===== src/rtl/ir_cmd_queue.sv =====
// ir_cmd_queue: captures NEC frames from the IR receiver, checks integrity,
// tags key-hold repeats and queues accepted commands behind valid/ready.
// Optional build macro IR_ADDR_CHECK_EN: when defined, the address must also
// match its inverted copy (standard NEC). When undefined, address_bar is
// ignored so extended 16-bit addresses are accepted.
module ir_cmd_queue #(
  parameter int DATA_WIDTH = 8,
  parameter int FREQ_MHz   = 1,
  parameter int FIFO_DEPTH = 4,
  parameter int HOLD_MS    = 120
) (
  input  logic                  clk,
  input  logic                  rst_n,
  input  logic [DATA_WIDTH-1:0] i_address,
  input  logic [DATA_WIDTH-1:0] i_address_bar,
  input  logic [DATA_WIDTH-1:0] i_command,
  input  logic [DATA_WIDTH-1:0] i_command_bar,
  input  logic                  i_valid,
  output logic                  o_cmd_valid,
  input  logic                  i_cmd_ready,
  output logic [DATA_WIDTH-1:0] o_cmd,
  output logic [DATA_WIDTH-1:0] o_cmd_addr,
  output logic                  o_cmd_repeat,
  output logic                  o_full,
  output logic                  o_empty,
  output logic [7:0]            o_err_cnt,
  output logic [7:0]            o_drop_cnt,
  output logic                  o_err_pulse
);

  localparam int HOLD_TICKS = HOLD_MS * 1000 * FREQ_MHz;
  localparam int HW         = $clog2(HOLD_TICKS + 1);
  localparam int AW         = $clog2(FIFO_DEPTH);
  localparam int PW         = AW + 1;

  typedef struct packed {
    logic [DATA_WIDTH-1:0] addr;
    logic [DATA_WIDTH-1:0] cmd;
    logic                  rpt;
  } entry_t;

  entry_t                mem [FIFO_DEPTH];
  logic [PW-1:0]         wr_ptr, rd_ptr;
  logic                  valid_q;
  logic                  armed;
  logic                  last_vld;
  logic [DATA_WIDTH-1:0] last_addr, last_cmd;
  logic [HW-1:0]         hold_cnt;
  logic                  frame_ev, frame_ok, is_repeat, push, pop;

`ifndef IR_ADDR_CHECK_EN
  // Address complement is deliberately ignored in extended-NEC builds.
  logic unused_addr_bar;
  assign unused_addr_bar = ^i_address_bar;
`endif

  // Frame event, integrity verdict, repeat detection and FIFO handshakes.
  always_comb begin
    // NOTE: combinational blocks use blocking '=' and give every output a
    // default first so no latch can be inferred.
    frame_ev  = armed & i_valid & ~valid_q;
`ifdef IR_ADDR_CHECK_EN
    frame_ok  = (i_command_bar == ~i_command) && (i_address_bar == ~i_address);
`else
    frame_ok  = (i_command_bar == ~i_command);
`endif
    is_repeat = last_vld && (i_address == last_addr) && (i_command == last_cmd)
                && (hold_cnt != '0);
    push      = frame_ev & frame_ok & ~o_full;
    pop       = o_cmd_valid & i_cmd_ready;
  end

  // Queue status and show-ahead head entry.
  always_comb begin
    o_empty      = (wr_ptr == rd_ptr);
    o_full       = (wr_ptr[PW-1] != rd_ptr[PW-1]) && (wr_ptr[AW-1:0] == rd_ptr[AW-1:0]);
    o_cmd_valid  = ~o_empty;
    o_cmd        = mem[rd_ptr[AW-1:0]].cmd;
    o_cmd_addr   = mem[rd_ptr[AW-1:0]].addr;
    o_cmd_repeat = mem[rd_ptr[AW-1:0]].rpt;
  end

  // Edge detector; 'armed' swallows the first cycle after reset so a level
  // that is already high at release does not look like a new frame.
  always_ff @(posedge clk or negedge rst_n) begin
    // NOTE: sequential state is updated with non-blocking '<=' only.
    if (!rst_n) begin
      valid_q <= 1'b0;
      armed   <= 1'b0;
    end else begin
      valid_q <= i_valid;
      armed   <= 1'b1;
    end
  end

  // Repeat-tracking state and key-hold timer; a load beats the countdown.
  always_ff @(posedge clk or negedge rst_n) begin
    if (!rst_n) begin
      last_vld  <= 1'b0;
      last_addr <= '0;
      last_cmd  <= '0;
      hold_cnt  <= '0;
    end else if (frame_ev && frame_ok) begin
      last_vld  <= 1'b1;
      last_addr <= i_address;
      last_cmd  <= i_command;
      hold_cnt  <= HW'(HOLD_TICKS);
    end else if (hold_cnt != '0) begin
      hold_cnt  <= hold_cnt - HW'(1);
    end
  end

  // Queue storage write port.
  always_ff @(posedge clk) begin
    // NOTE: storage has no reset; pointers define which entries are live.
    if (push) mem[wr_ptr[AW-1:0]] <= '{addr: i_address, cmd: i_command, rpt: is_repeat};
  end

  // Read/write pointers with wrap bit.
  always_ff @(posedge clk or negedge rst_n) begin
    if (!rst_n) begin
      wr_ptr <= '0;
      rd_ptr <= '0;
    end else begin
      if (push) wr_ptr <= wr_ptr + PW'(1);
      if (pop)  rd_ptr <= rd_ptr + PW'(1);
    end
  end

  // Saturating error/drop counters and the error strobe.
  always_ff @(posedge clk or negedge rst_n) begin
    if (!rst_n) begin
      o_err_cnt   <= 8'd0;
      o_drop_cnt  <= 8'd0;
      o_err_pulse <= 1'b0;
    end else begin
      o_err_pulse <= frame_ev & ~frame_ok;
      if (frame_ev && !frame_ok && o_err_cnt != 8'hFF)
        o_err_cnt <= o_err_cnt + 8'd1;
      if (frame_ev && frame_ok && o_full && o_drop_cnt != 8'hFF)
        o_drop_cnt <= o_drop_cnt + 8'd1;
    end
  end

endmodule


===== config.mk =====
export PLATFORM = asap7
export DESIGN_NAME = ir_cmd_queue
export DESIGN_NICKNAME = d
export VERILOG_FILES = /design/src/rtl/ir_cmd_queue.sv
export SDC_FILE = /design/constraint.sdc
export NUM_CORES = 1
export LEC_CHECK = 0
export BUFFER_PORTS_ARGS = -buffer_cell BUFx2_ASAP7_75t_R
export CORE_ASPECT_RATIO = 0.75
export CORE_MARGIN = 1
export CORE_UTILIZATION = 35
export CORNER = BC
export CTS_BUF_LIST = BUFx8_ASAP7_75t_R
export CTS_CLUSTER_SIZE = 20
export DETAILED_ROUTE_END_ITERATION = 10
export GPL_TIMING_DRIVEN = 0
export PLACE_DENSITY = 0.63
export SLEW_MARGIN = 10
export SYNTH_ARGS = -nofsm -noshare
export SYNTH_HDL_FRONTEND = slang
export SYNTH_SLANG_ARGS = --single-unit

===== constraint.sdc =====
# times in ps, capacitances in fF
create_clock -name clk -period 200 [get_ports clk]
set_input_delay 10 -clock clk [delete_from_list [all_inputs] [get_ports clk]]
set_output_delay 10 -clock clk [all_outputs]
set_load 2 [all_outputs]

==> impl_metrics.csv, run 1 <==
group,metric,value,unit
grt,grt-ovfl-total,0,
floorplanning,die-area,335.4,sq um
setup_path,cp.required,233,ps
logic_synthesis,synth-adder-area-share,0,
logic_synthesis,synth_compound_area_frac,0.1912,
drt,vias,6628,
logic_synthesis,ys.warnings.count,1,
setup_path,crit_fanout,6,
run_status,violations,"negative setup slack",
logic_synthesis,synth_area,92.93,sq um
placed_design,place.gp.congestion,0.5522,
floorplanning,die_w,20.82,microns
logic_synthesis,synth_top_cell_area_share,0.2407,
floorplanning,io_pins,73,
setup_path,worstSetupPathType,"flip-flop to flip-flop",
final_layout,post-route-util,0.4756,
drt,wl_per_cell,2.099,microns
clock_network,clk_pin_slew_worst_paths,12,ps
timing,rsz0062_at_grt,"yes",
setup_path,crit_family,"simple AND/OR/NAND/NOR gates",
floorplanning,core-area,258.0,sq um
logic_synthesis,synthTopCellsByArea,"DFFASRHQNx1 24%, DFFHQNx1 21%, NAND2x1 11%",
drt,routed-wl-m4,199,microns
placed_design,portBuffers,57,
final_layout,drive_above_1_share,0.5119,
grt,grt_pass1_wl,3160,microns
logic_synthesis,yosys.area_share.xor_xnor,0.08095,
placed_design,dp_hpwl,1366,microns
logic_synthesis,yosysTopAreaCell,"DFFASRHQNx1",
timing,tns,-1525,ps
timing,setup_viol,96,
power,leakagePower,0.09042,uW
setup_path,cp_slowest_stage_delay,47,ps
placed_design,place_area,103.2,sq um
timing,fin_crit_sh,1.117,
final_layout,nets,904,
timing,hold_viol,0,
drt,drtIter0Drc,146,
logic_synthesis,ys_seq_area_frac,0.4540,
logic_synthesis,ys.flop_type,"DFFHQNx1",
timing,layout_min_cycle_time,223.5,ps
logic_synthesis,synth_common_cells,"115 x NAND2x1, 87 x OA21x2, 68 x DFFHQNx1",
logic_synthesis,synthSimpleGateAreaFrac,0.2077,
timing,relSlewSlack,0.6093,
power,p_per_area,27510,mW/mm^2
drt,firstDrtPassIters,3,
timing,report.final.slew_viol_count,0,
timing,fin_skew,4.736,ps
logic_synthesis,synth.most_common_cell,"NAND2x1",
drt,totalWireLength,2063,microns
floorplanning,rows,51,
logic_synthesis,synth.distinct_cells,32,
clock_network,cts_max_level,4,
setup_path,cp.arrival,257,ps
setup_path,endpoint_kind,"flip-flop",
logic_synthesis,ys_ff_latch,127,
run_status,status,"finished with violations",
final_layout,post-route-cell-area,122.7,sq um
worst_hold_path,holdCritPathClass,"input pin to flip-flop",
grt,grt_start_max_net_pins,60,
clock_network,tritoncts.num_buffers,17,
grt,track_usage,0.07584,
setup_path,worst-path-buf-inv,2,
drt,drtAntennaViolNets,0,
floorplanning,dieHeight,16.11,microns
drt,vias_per_cell,6.743,
final_layout,final_cells,983,
setup_path,startpoint_type,"flip-flop",
clock_network,clock-sinks,127,
grt,grt_pass1_vias,5913,
clock_network,root_buffer,"BUFx8",
clock_network,clock_latency,49,ps
job,cap_viol_max_count,0,
timing,finalWorstSetupSlack,-23.49,ps
clock_network,cts_tree,"done",
setup_path,cpMaxStageDelayCell,"DFFASRHQNx1",
setup_path,path_common_cell,"BUFx3",
final_layout,diodes,0,
logic_synthesis,avgSynthCellArea,0.1423,sq um
logic_synthesis,synthCells,653,
drt,drc,0,
power,ir_drop,0.007680,V
drt,wl_m3,909,microns
placed_design,dp_cells,871,
setup_path,crit_chain,"BUFx3, XOR2x2, OR3x2, OR5x1, BUFx3, OR3x1, XNOR2x2",
logic_synthesis,synthArstFlopShare,0.4646,
logic_synthesis,synth_comb_area_leader,"simple AND/OR/NAND/NOR gates",
timing,max_freq,4474,MHz
timing,worst_pin_slew,125.0,ps
final_layout,syn2layout_area_growth,32.05,%
drt,m2Wirelength,918,microns
floorplanning,start_util,0.3602,
clock_network,cts_buffer_depth,2,
==> path summary, 6_finish.rpt <==
path | startpoint | slack [ps] | depth (start not counted) | to
worst min-delay path | i_valid | 3 | 4 | valid_q$_DFF_PN0_
worst min register to register | last_vld$_DFFE_PN0P_ | 40 | 1 | last_vld$_DFFE_PN0P_
worst max-delay path | rd_ptr[0]$_DFFE_PN0P_ | -23 | 7 | o_drop_cnt[2]$_DFFE_PN0P_
min in group asynchronous | rst_n | 8 | 4 | rd_ptr[0]$_DFFE_PN0P_
worst max register to register | rd_ptr[0]$_DFFE_PN0P_ | -23 | 7 | o_drop_cnt[2]$_DFFE_PN0P_
max in group asynchronous | rst_n | 113 | 5 | hold_cnt[1]$_DFFE_PN0P_
==> sequential cells by signal, summed over array words and instances (netlist names), 3 cells and up <==
signal / flops
o_err_cnt: 8
wr_ptr: 3
hold_cnt: 17
o_drop_cnt: 8
rd_ptr: 3
last_addr: 8
last_cmd: 8
mem: 68
==> final cells by class <==
class / count / area, sq um
repair buffers: 137 / 12.83
tie cells: 60 / 2.624
inverters: 55 / 2.552
flip-flops and latches: 127 / 42.19
clock buffers: 17 / 2.974
well taps: 102 / 2.974
multi-input cells: 427 / 48.77
clock inverters: 15 / 1.050
fillers: 1306 / 135.3
plain buffers: 43 / 6.751
==> cells by family after synthesis <==
logic type / after synthesis
flops: 127
other cells: 1
compound gates: 170
xor+xnor: 46
buf+inv: 98
simple gates: 211
==> worst min-delay path, stage by stage <==
cell and delay [ps]:
BUFx2 10, BUFx2 12, BUFx2 15, BUFx2 14
==> cells in the final DEF, fill, tap and decap left out, types with 14 or more instances in the layout <==
cell,n
OR2x2,19
BUFx8,17
XNOR2x2,22
OA211x2,19
XOR2x2,14
BUFx12f,18
TIEHIx1,60
DFFHQNx1,68
DFFASRHQNx1,59
OAI21x1,22
BUFx2,85
BUFx6f,25
NAND2x2,56
BUFx3,43
AO21x1,30
NAND2x1,59
INVx1,54
OA21x2,87
==> through the flow <==
step	power, uW	worst slack (ps)	hold slack [ps]
detailed placement	2243	-25.53	15.51
floorplan	1971	-8.783	-6.904
global route	3478	-28.08	1.219
CTS	3332	-19.53	0.007695
finish	3376	-23.49	2.602
global placement	2240	-23.49	15.33
==> per-layer routing <==
metal / vias to the layer above / share of wire / global-route usage
M3: 338 / 0.44 / 0.1312
M1: 2522 / - / -
M2: 3725 / 0.44 / 0.2025
M5: 0 / 0.017 / 0.01601
M6: 0 / 0 / 0
M7: - / 0 / 0
M4: 43 / 0.096 / 0.02401
==> where the power goes <==
group | switching (uW) | internal, uW | total [uW]
Combinational | 637 | 825 | 1460
Clock | 402 | 416 | 817
Sequential | 86.4 | 1010 | 1100
==> what timing repair did <==
action                                  4_1_cts  5_1_grt
cloned                                       11        1
pin swaps                                    13        3
setup buffers                                19        6
hold buffers                                 39        3
endpoints found under the setup margin      106      104
resized for setup                           143       42
endpoints found under the hold margin        86       29
No activity file was read; power rests on OpenSTA's default activity.
==> run 2: changes to the inputs <==
--- a/config.mk
+++ b/config.mk
@@ -8,13 +8,13 @@
 export BUFFER_PORTS_ARGS = -buffer_cell BUFx2_ASAP7_75t_R
 export CORE_ASPECT_RATIO = 0.75
 export CORE_MARGIN = 1
-export CORE_UTILIZATION = 35
+export CORE_UTILIZATION = 42
 export CORNER = BC
 export CTS_BUF_LIST = BUFx8_ASAP7_75t_R
 export CTS_CLUSTER_SIZE = 20
 export DETAILED_ROUTE_END_ITERATION = 10
 export GPL_TIMING_DRIVEN = 0
-export PLACE_DENSITY = 0.63
+export PLACE_DENSITY = 0.71
 export SLEW_MARGIN = 10
 export SYNTH_ARGS = -nofsm -noshare
 export SYNTH_HDL_FRONTEND = slang
==> run 2 against run 1 <==
Compared with the run above:
- the run ends with negative hold slack, negative setup slack unresolved
- global-route usage is 1.3 points higher
- flip-flop and latch count stayed put
- setup slack better by 1.6 ps
- sequential power is essentially flat
- count of clock-buffer cells in the layout increased by 2
- die area shrank 15%
- sequential share of layout area is 0.12 points higher
- wire length fell by 2.6%
- register-to-register slack improved by 2 ps
- clock power rose by 8.2%
- critical path depth up 1
- maximum frequency grew 0.72%
==> impl_metrics.csv, run 2 (same netlist as run 1, synthesis figures left out) <==
group,metric,value,unit
floorplanning,dieHeight,14.88,microns
power,clockPowerShare,0.259,
clock_network,cts_tree,"done",
drt,wl_per_cell,2.067,microns
timing,relSlewSlack,0.1559,
clock_network,cts_max_level,4,
drt,drtAntennaViolNets,0,
timing,hold_ws,-7.088,ps
floorplanning,core-area,217.2,sq um
setup_path,crit_fanout,8,
setup_path,worstSetupPathType,"flip-flop to flip-flop",
setup_path,reg2reg_slack,-22,ps
drt,vias,6589,
floorplanning,die-area,285.4,sq um
final_layout,post-route-cell-area,122.3,sq um
final_layout,nets,901,
floorplanning,start_util,0.4278,
placed_design,place_area,103.0,sq um
timing,hold_viol,3,
setup_path,startpoint_type,"flip-flop",
final_layout,layout_common_cells,"87 x OA21x2, 85 x BUFx2, 68 x DFFHQNx1, 60 x TIEHIx1, 59 x DFFASRHQNx1",
setup_path,path_common_cell,"XOR2x2",
final_layout,diodes,0,
power,p_comb_frac,0.420,
grt,grt-ovfl-total,0,
clock_network,clock_latency,50,ps
final_layout,post-route-util,0.5630,
placed_design,dp_hpwl,1314,microns
run_status,status,"finished with violations",
clock_network,root_buffer,"BUFx8",
power,intPower,2282,uW
power,leakagePower,0.09067,uW
drt,drtIter0Drc,106,
floorplanning,rows,47,
power,switchingPower,1136,uW
placed_design,place_ws,-21.95,ps
drt,vias_per_cell,6.779,
grt,grt_pass1_vias,5902,
setup_path,crit_family,"buffers and inverters",
final_layout,drive_above_1_share,0.5137,
drt,totalWireLength,2009,microns
timing,finalWorstSetupSlack,-21.89,ps
timing,max_freq,4507,MHz
setup_path,endpoint_kind,"flip-flop",
setup_path,worst-path-buf-inv,4,
setup_path,crit_chain,"BUFx3, XOR2x2, OR3x2, INVx3, OR5x1, BUFx6f, BUFx12f, XOR2x2",
clock_network,cts_buffer_depth,2,
power,p_per_area,27950,mW/mm^2
setup_path,cpMaxStageDelayCell,"DFFASRHQNx1",
final_layout,largest_reg_flops,68,
final_layout,fill_cells,1061,
setup_path,cp.required,236,ps
grt,track_usage,0.08868,
drt,firstDrtPassIters,3,
placed_design,portBuffers,57,
timing,rsz0062_at_grt,"yes",
grt,grt_pass1_wl,3137,microns
floorplanning,die_w,19.18,microns
timing,worst_pin_slew,270.1,ps
power,ir_drop,0.008280,V
power,swShare,0.3325,
timing,report.final.slew_viol_count,0,
run_status,violations,"negative hold slack, negative setup slack",
drt,drc,0,
setup_path,cp_slowest_stage_delay,46,ps
timing,setup_viol,90,
final_layout,layout_commonest_cell,"OA21x2",
timing,fin_crit_sh,1.109,
grt,grt_start_max_net_pins,60,
final_layout,syn2layout_area_growth,31.60,%
job,cap_viol_max_count,0,
floorplanning,io_pins,73,
clock_network,clk_pin_slew_worst_paths,12,ps
timing,layout_min_cycle_time,221.9,ps
timing,fin_skew,5.459,ps
clock_network,tritoncts.num_buffers,17,
clock_network,clock-sinks,127,
setup_path,cp.arrival,258,ps
power,power_frac_seq,0.321,
worst_hold_path,holdCritPathClass,"input pin to async pin",
placed_design,place.gp.congestion,0.5516,
-- run 2: final cells by class --
| type | count | area, sq um | area share |
|---|---|---|---|
| buffer | 43 | 6.736 | 0.05508 |
| tap | 94 | 2.741 | 0.02241 |
| timing repair buffer | 134 | 12.20 | 0.09979 |
| inverter | 55 | 2.552 | 0.02086 |
| multi-input combinational | 427 | 48.83 | 0.3993 |
| tie | 60 | 2.624 | 0.02146 |
| sequential | 127 | 42.19 | 0.3450 |
| clock inverter | 13 | 1.094 | 0.008941 |
| clock buffer | 19 | 3.324 | 0.02718 |
-- run 2: per-layer routing --
metal | GRT usage | vias up | routed length (microns)
M2 | 0.2325 | 3628 | 847
M1 | - | 2516 | -
M6 | 0 | 0 | 0
M5 | 0.02353 | 0 | 46
M3 | 0.1511 | 390 | 871
M4 | 0.03150 | 55 | 244
M7 | 0 | - | 0
-- run 2: per-stage QoR --
stage               total power (uW)  instances  TNS [ps]
floorplan                       1971        712    -444.8
global placement                2234        863     -1485
detailed placement              2239        863     -1548
CTS                             3406        962     -1083
global route                    3515        972     -1907
finish                          3418        972     -1410
-- run 2: worst paths after layout --
path,from,endpoint,cells after the start
hold reg to reg,last_vld$_DFFE_PN0P_,last_vld$_DFFE_PN0P_,1
setup / recovery,rd_ptr[0]$_DFFE_PN0P_,wr_ptr[2]$_DFFE_PN0P_,8
hold / removal,rst_n,rd_ptr[2]$_DFFE_PN0P_,2
min in group clk,i_cmd_ready,rd_ptr[0]$_DFFE_PN0P_,5
max in group asynchronous,rst_n,last_addr[5]$_DFFE_PN0P_,2
setup reg to reg,rd_ptr[0]$_DFFE_PN0P_,wr_ptr[2]$_DFFE_PN0P_,8
-- run 2: timing repair --
item                                   CTS  global route
gates cloned                            12             0
hold buffers                            38             2
resized for setup                      127            54
setup buffers                           17             8
pin swaps                                9             5
endpoints found under the hold margin   83             5
setup endpoints to repair              103           112
-- run 2: power groups by stage --
stage	Sequential, uW	Clock, uW	Combinational (uW)
finish	1100	884	1440
global route	1100	921	1490
CTS	1100	891	1420
detailed placement	1120	0	1120
global placement	1120	0	1110
floorplan	1110	0	860
==> run 3: changes to the inputs <==
==> constraint.sdc (replaced) <==
# times in ps, capacitances in fF
create_clock -name clk -period 190 [get_ports clk]
set_input_delay 9.5 -clock clk [delete_from_list [all_inputs] [get_ports clk]]
set_output_delay 9.5 -clock clk [all_outputs]
set_load 2 [all_outputs]
==> run 3 against run 2 <==
Compared with the run above:
- the run ends with negative setup slack unresolved
- hold slack improved by 9.7 ps
- clock skew fell by 1.8 ps
- largest cell class unchanged
- register-to-register slack got worse by 7 ps
==> impl_metrics.csv, run 3 (same netlist as run 1, synthesis figures left out) <==
group,metric,value,unit
final_layout,drive_above_1_share,0.5342,
timing,fin_skew,3.709,ps
timing,setup_viol,101,
worst_hold_path,holdCritPathClass,"input pin to flip-flop",
final_layout,syn2layout_area_growth,34.39,%
drt,drc,0,
final_layout,layout_common_cells,"87 x OA21x2, 82 x BUFx2, 71 x BUFx3, 68 x DFFHQNx1, 61 x NAND2x2",
power,leakagePower,0.09282,uW
power,p_per_area,29960,mW/mm^2
setup_path,endpoint_kind,"flip-flop",
timing,tns,-2172,ps
timing,worst_pin_slew,223.6,ps
floorplanning,die_w,19.18,microns
placed_design,place.gp.congestion,0.5572,
floorplanning,dieHeight,14.88,microns
setup_path,crit_fanout,6,
clock_network,tritoncts.num_buffers,17,
final_layout,nets,929,
setup_path,cp.arrival,252,ps
timing,report.final.slew_viol_count,0,
run_status,status,"finished with violations",
job,cap_viol_max_count,0,
run_status,violations,"negative setup slack",
placed_design,dp_hpwl,1336,microns
placed_design,place_area,103.1,sq um
timing,relSlewSlack,0.3011,
grt,grt-ovfl-total,0,
setup_path,cpMaxStageDelayCell,"DFFASRHQNx1",
floorplanning,start_util,0.4278,
setup_path,crit_chain,"BUFx3, XOR2x2, OR3x2, OR5x1, BUFx3, OR5x1, XNOR2x1",
final_layout,fill_cells,1048,
final_layout,largest_reg_flops,68,
final_layout,post-route-cell-area,124.9,sq um
setup_path,reg2reg_slack,-29,ps
grt,grt_pass1_vias,6102,
clock_network,cts_max_level,4,
drt,vias_per_cell,6.806,
floorplanning,die-area,285.4,sq um
timing,fin_crit_sh,1.155,
setup_path,startpoint_type,"flip-flop",
clock_network,root_buffer,"BUFx8",
clock_network,clock-sinks,127,
timing,max_freq,4559,MHz
power,ir_drop,0.008496,V
clock_network,cts_tree,"done",
drt,firstDrtPassIters,4,
floorplanning,rows,47,
drt,vias,6806,
final_layout,diodes,0,
placed_design,portBuffers,57,
grt,grt_start_max_net_pins,60,
timing,layout_min_cycle_time,219.4,ps
setup_path,worstSetupPathType,"flip-flop to flip-flop",
grt,grt_pass1_wl,3173,microns
drt,drtIter0Drc,147,
clock_network,cts_buffer_depth,2,
clock_network,clk_pin_slew_worst_paths,12,ps
drt,totalWireLength,2061,microns
timing,hold_ws,2.598,ps
final_layout,layout_commonest_cell,"OA21x2",
grt,track_usage,0.08940,
floorplanning,io_pins,73,
drt,wl_per_cell,2.061,microns
timing,rsz0062_at_grt,"yes",
floorplanning,core-area,217.2,sq um
setup_path,cp.required,223,ps
timing,hold_viol,0,
setup_path,cp_slowest_stage_delay,43,ps
timing,finalWorstSetupSlack,-29.36,ps
clock_network,clock_latency,48,ps
placed_design,place_ws,-32.22,ps
drt,drtAntennaViolNets,0,
==> run 3: changes by cell type in the layout (fill, tap and decap cells not counted), moves of 3 or more <==
cell / delta
BUFx3: +28
BUFx6f: +4
BUFx12f: -3
BUFx2: -3
INVx3: -3
NAND2x1: -3
NAND2x2: +3
==> run 3: path summary, 6_finish.rpt <==
| kind | start | to | cells past startpoint |
|---|---|---|---|
| max | rd_ptr[0]$_DFFE_PN0P_ | o_drop_cnt[6]$_DFFE_PN0P_ | 7 |
| min | i_address[2] | last_addr[2]$_DFFE_PN0P_ | 4 |
| max reg2reg | rd_ptr[0]$_DFFE_PN0P_ | o_drop_cnt[6]$_DFFE_PN0P_ | 7 |
| min reg2reg | last_vld$_DFFE_PN0P_ | last_vld$_DFFE_PN0P_ | 1 |
| max in group asynchronous | rst_n | o_drop_cnt[7]$_DFFE_PN0P_ | 2 |
| min in group asynchronous | rst_n | rd_ptr[0]$_DFFE_PN0P_ | 2 |
==> run 3: final cells by class <==
class,instances,area [sq um],area share
repair buffers,163,14.81,0.1186
clock buffers,19,3.324,0.02662
flip-flops and latches,127,42.19,0.3378
well taps,94,2.741,0.02195
tie cells,60,2.624,0.02101
clock inverters,13,1.123,0.008989
multi-input cells,427,49.08,0.3929
plain buffers,42,6.386,0.05113
inverters,55,2.610,0.02090
==> run 3: what timing repair did <==
item                                   CTS  global route
pin swaps                               15             5
endpoints found under the hold margin   86             0
setup buffers                           29            23
setup endpoints to repair              119           124
hold buffers                            41             0
gates resized for setup                156            41
gates cloned                            12             1
==> run 3: metrics by stage <==
step / utilization / instances / total power, uW
final: 0.5749 / 1000 / 3742
after global routing: 0.5749 / 1000 / 3846
after CTS: 0.5556 / 977 / 3633
after floorplan: - / 712 / 2076
after global placement: 0.4747 / 863 / 2352
after detailed placement: 0.4747 / 863 / 2357
==> run 3: where the power goes <==
part / internal, uW / switching [uW]
clock network: 491 / 442
logic: 955 / 715
registers: 1060 / 74.8
total: 2510 / 1230
==> run 3: routing by layer <==
layer  track usage  vias up  wire (microns)
M2          0.2353     3735             857
M6               0        0               0
M5         0.02068        0              41
M1               -     2569               -
M4         0.02652       51             242
M3          0.1579      451             920
M7               0        -               0
==> run 3: critical path: cells and delay by family, from the launching register on <==
family / cells / cell delay [ps]
xor+xnor: 2 / 28
buf+inv: 2 / 35
flops: 1 / 43
simple gates: 3 / 95
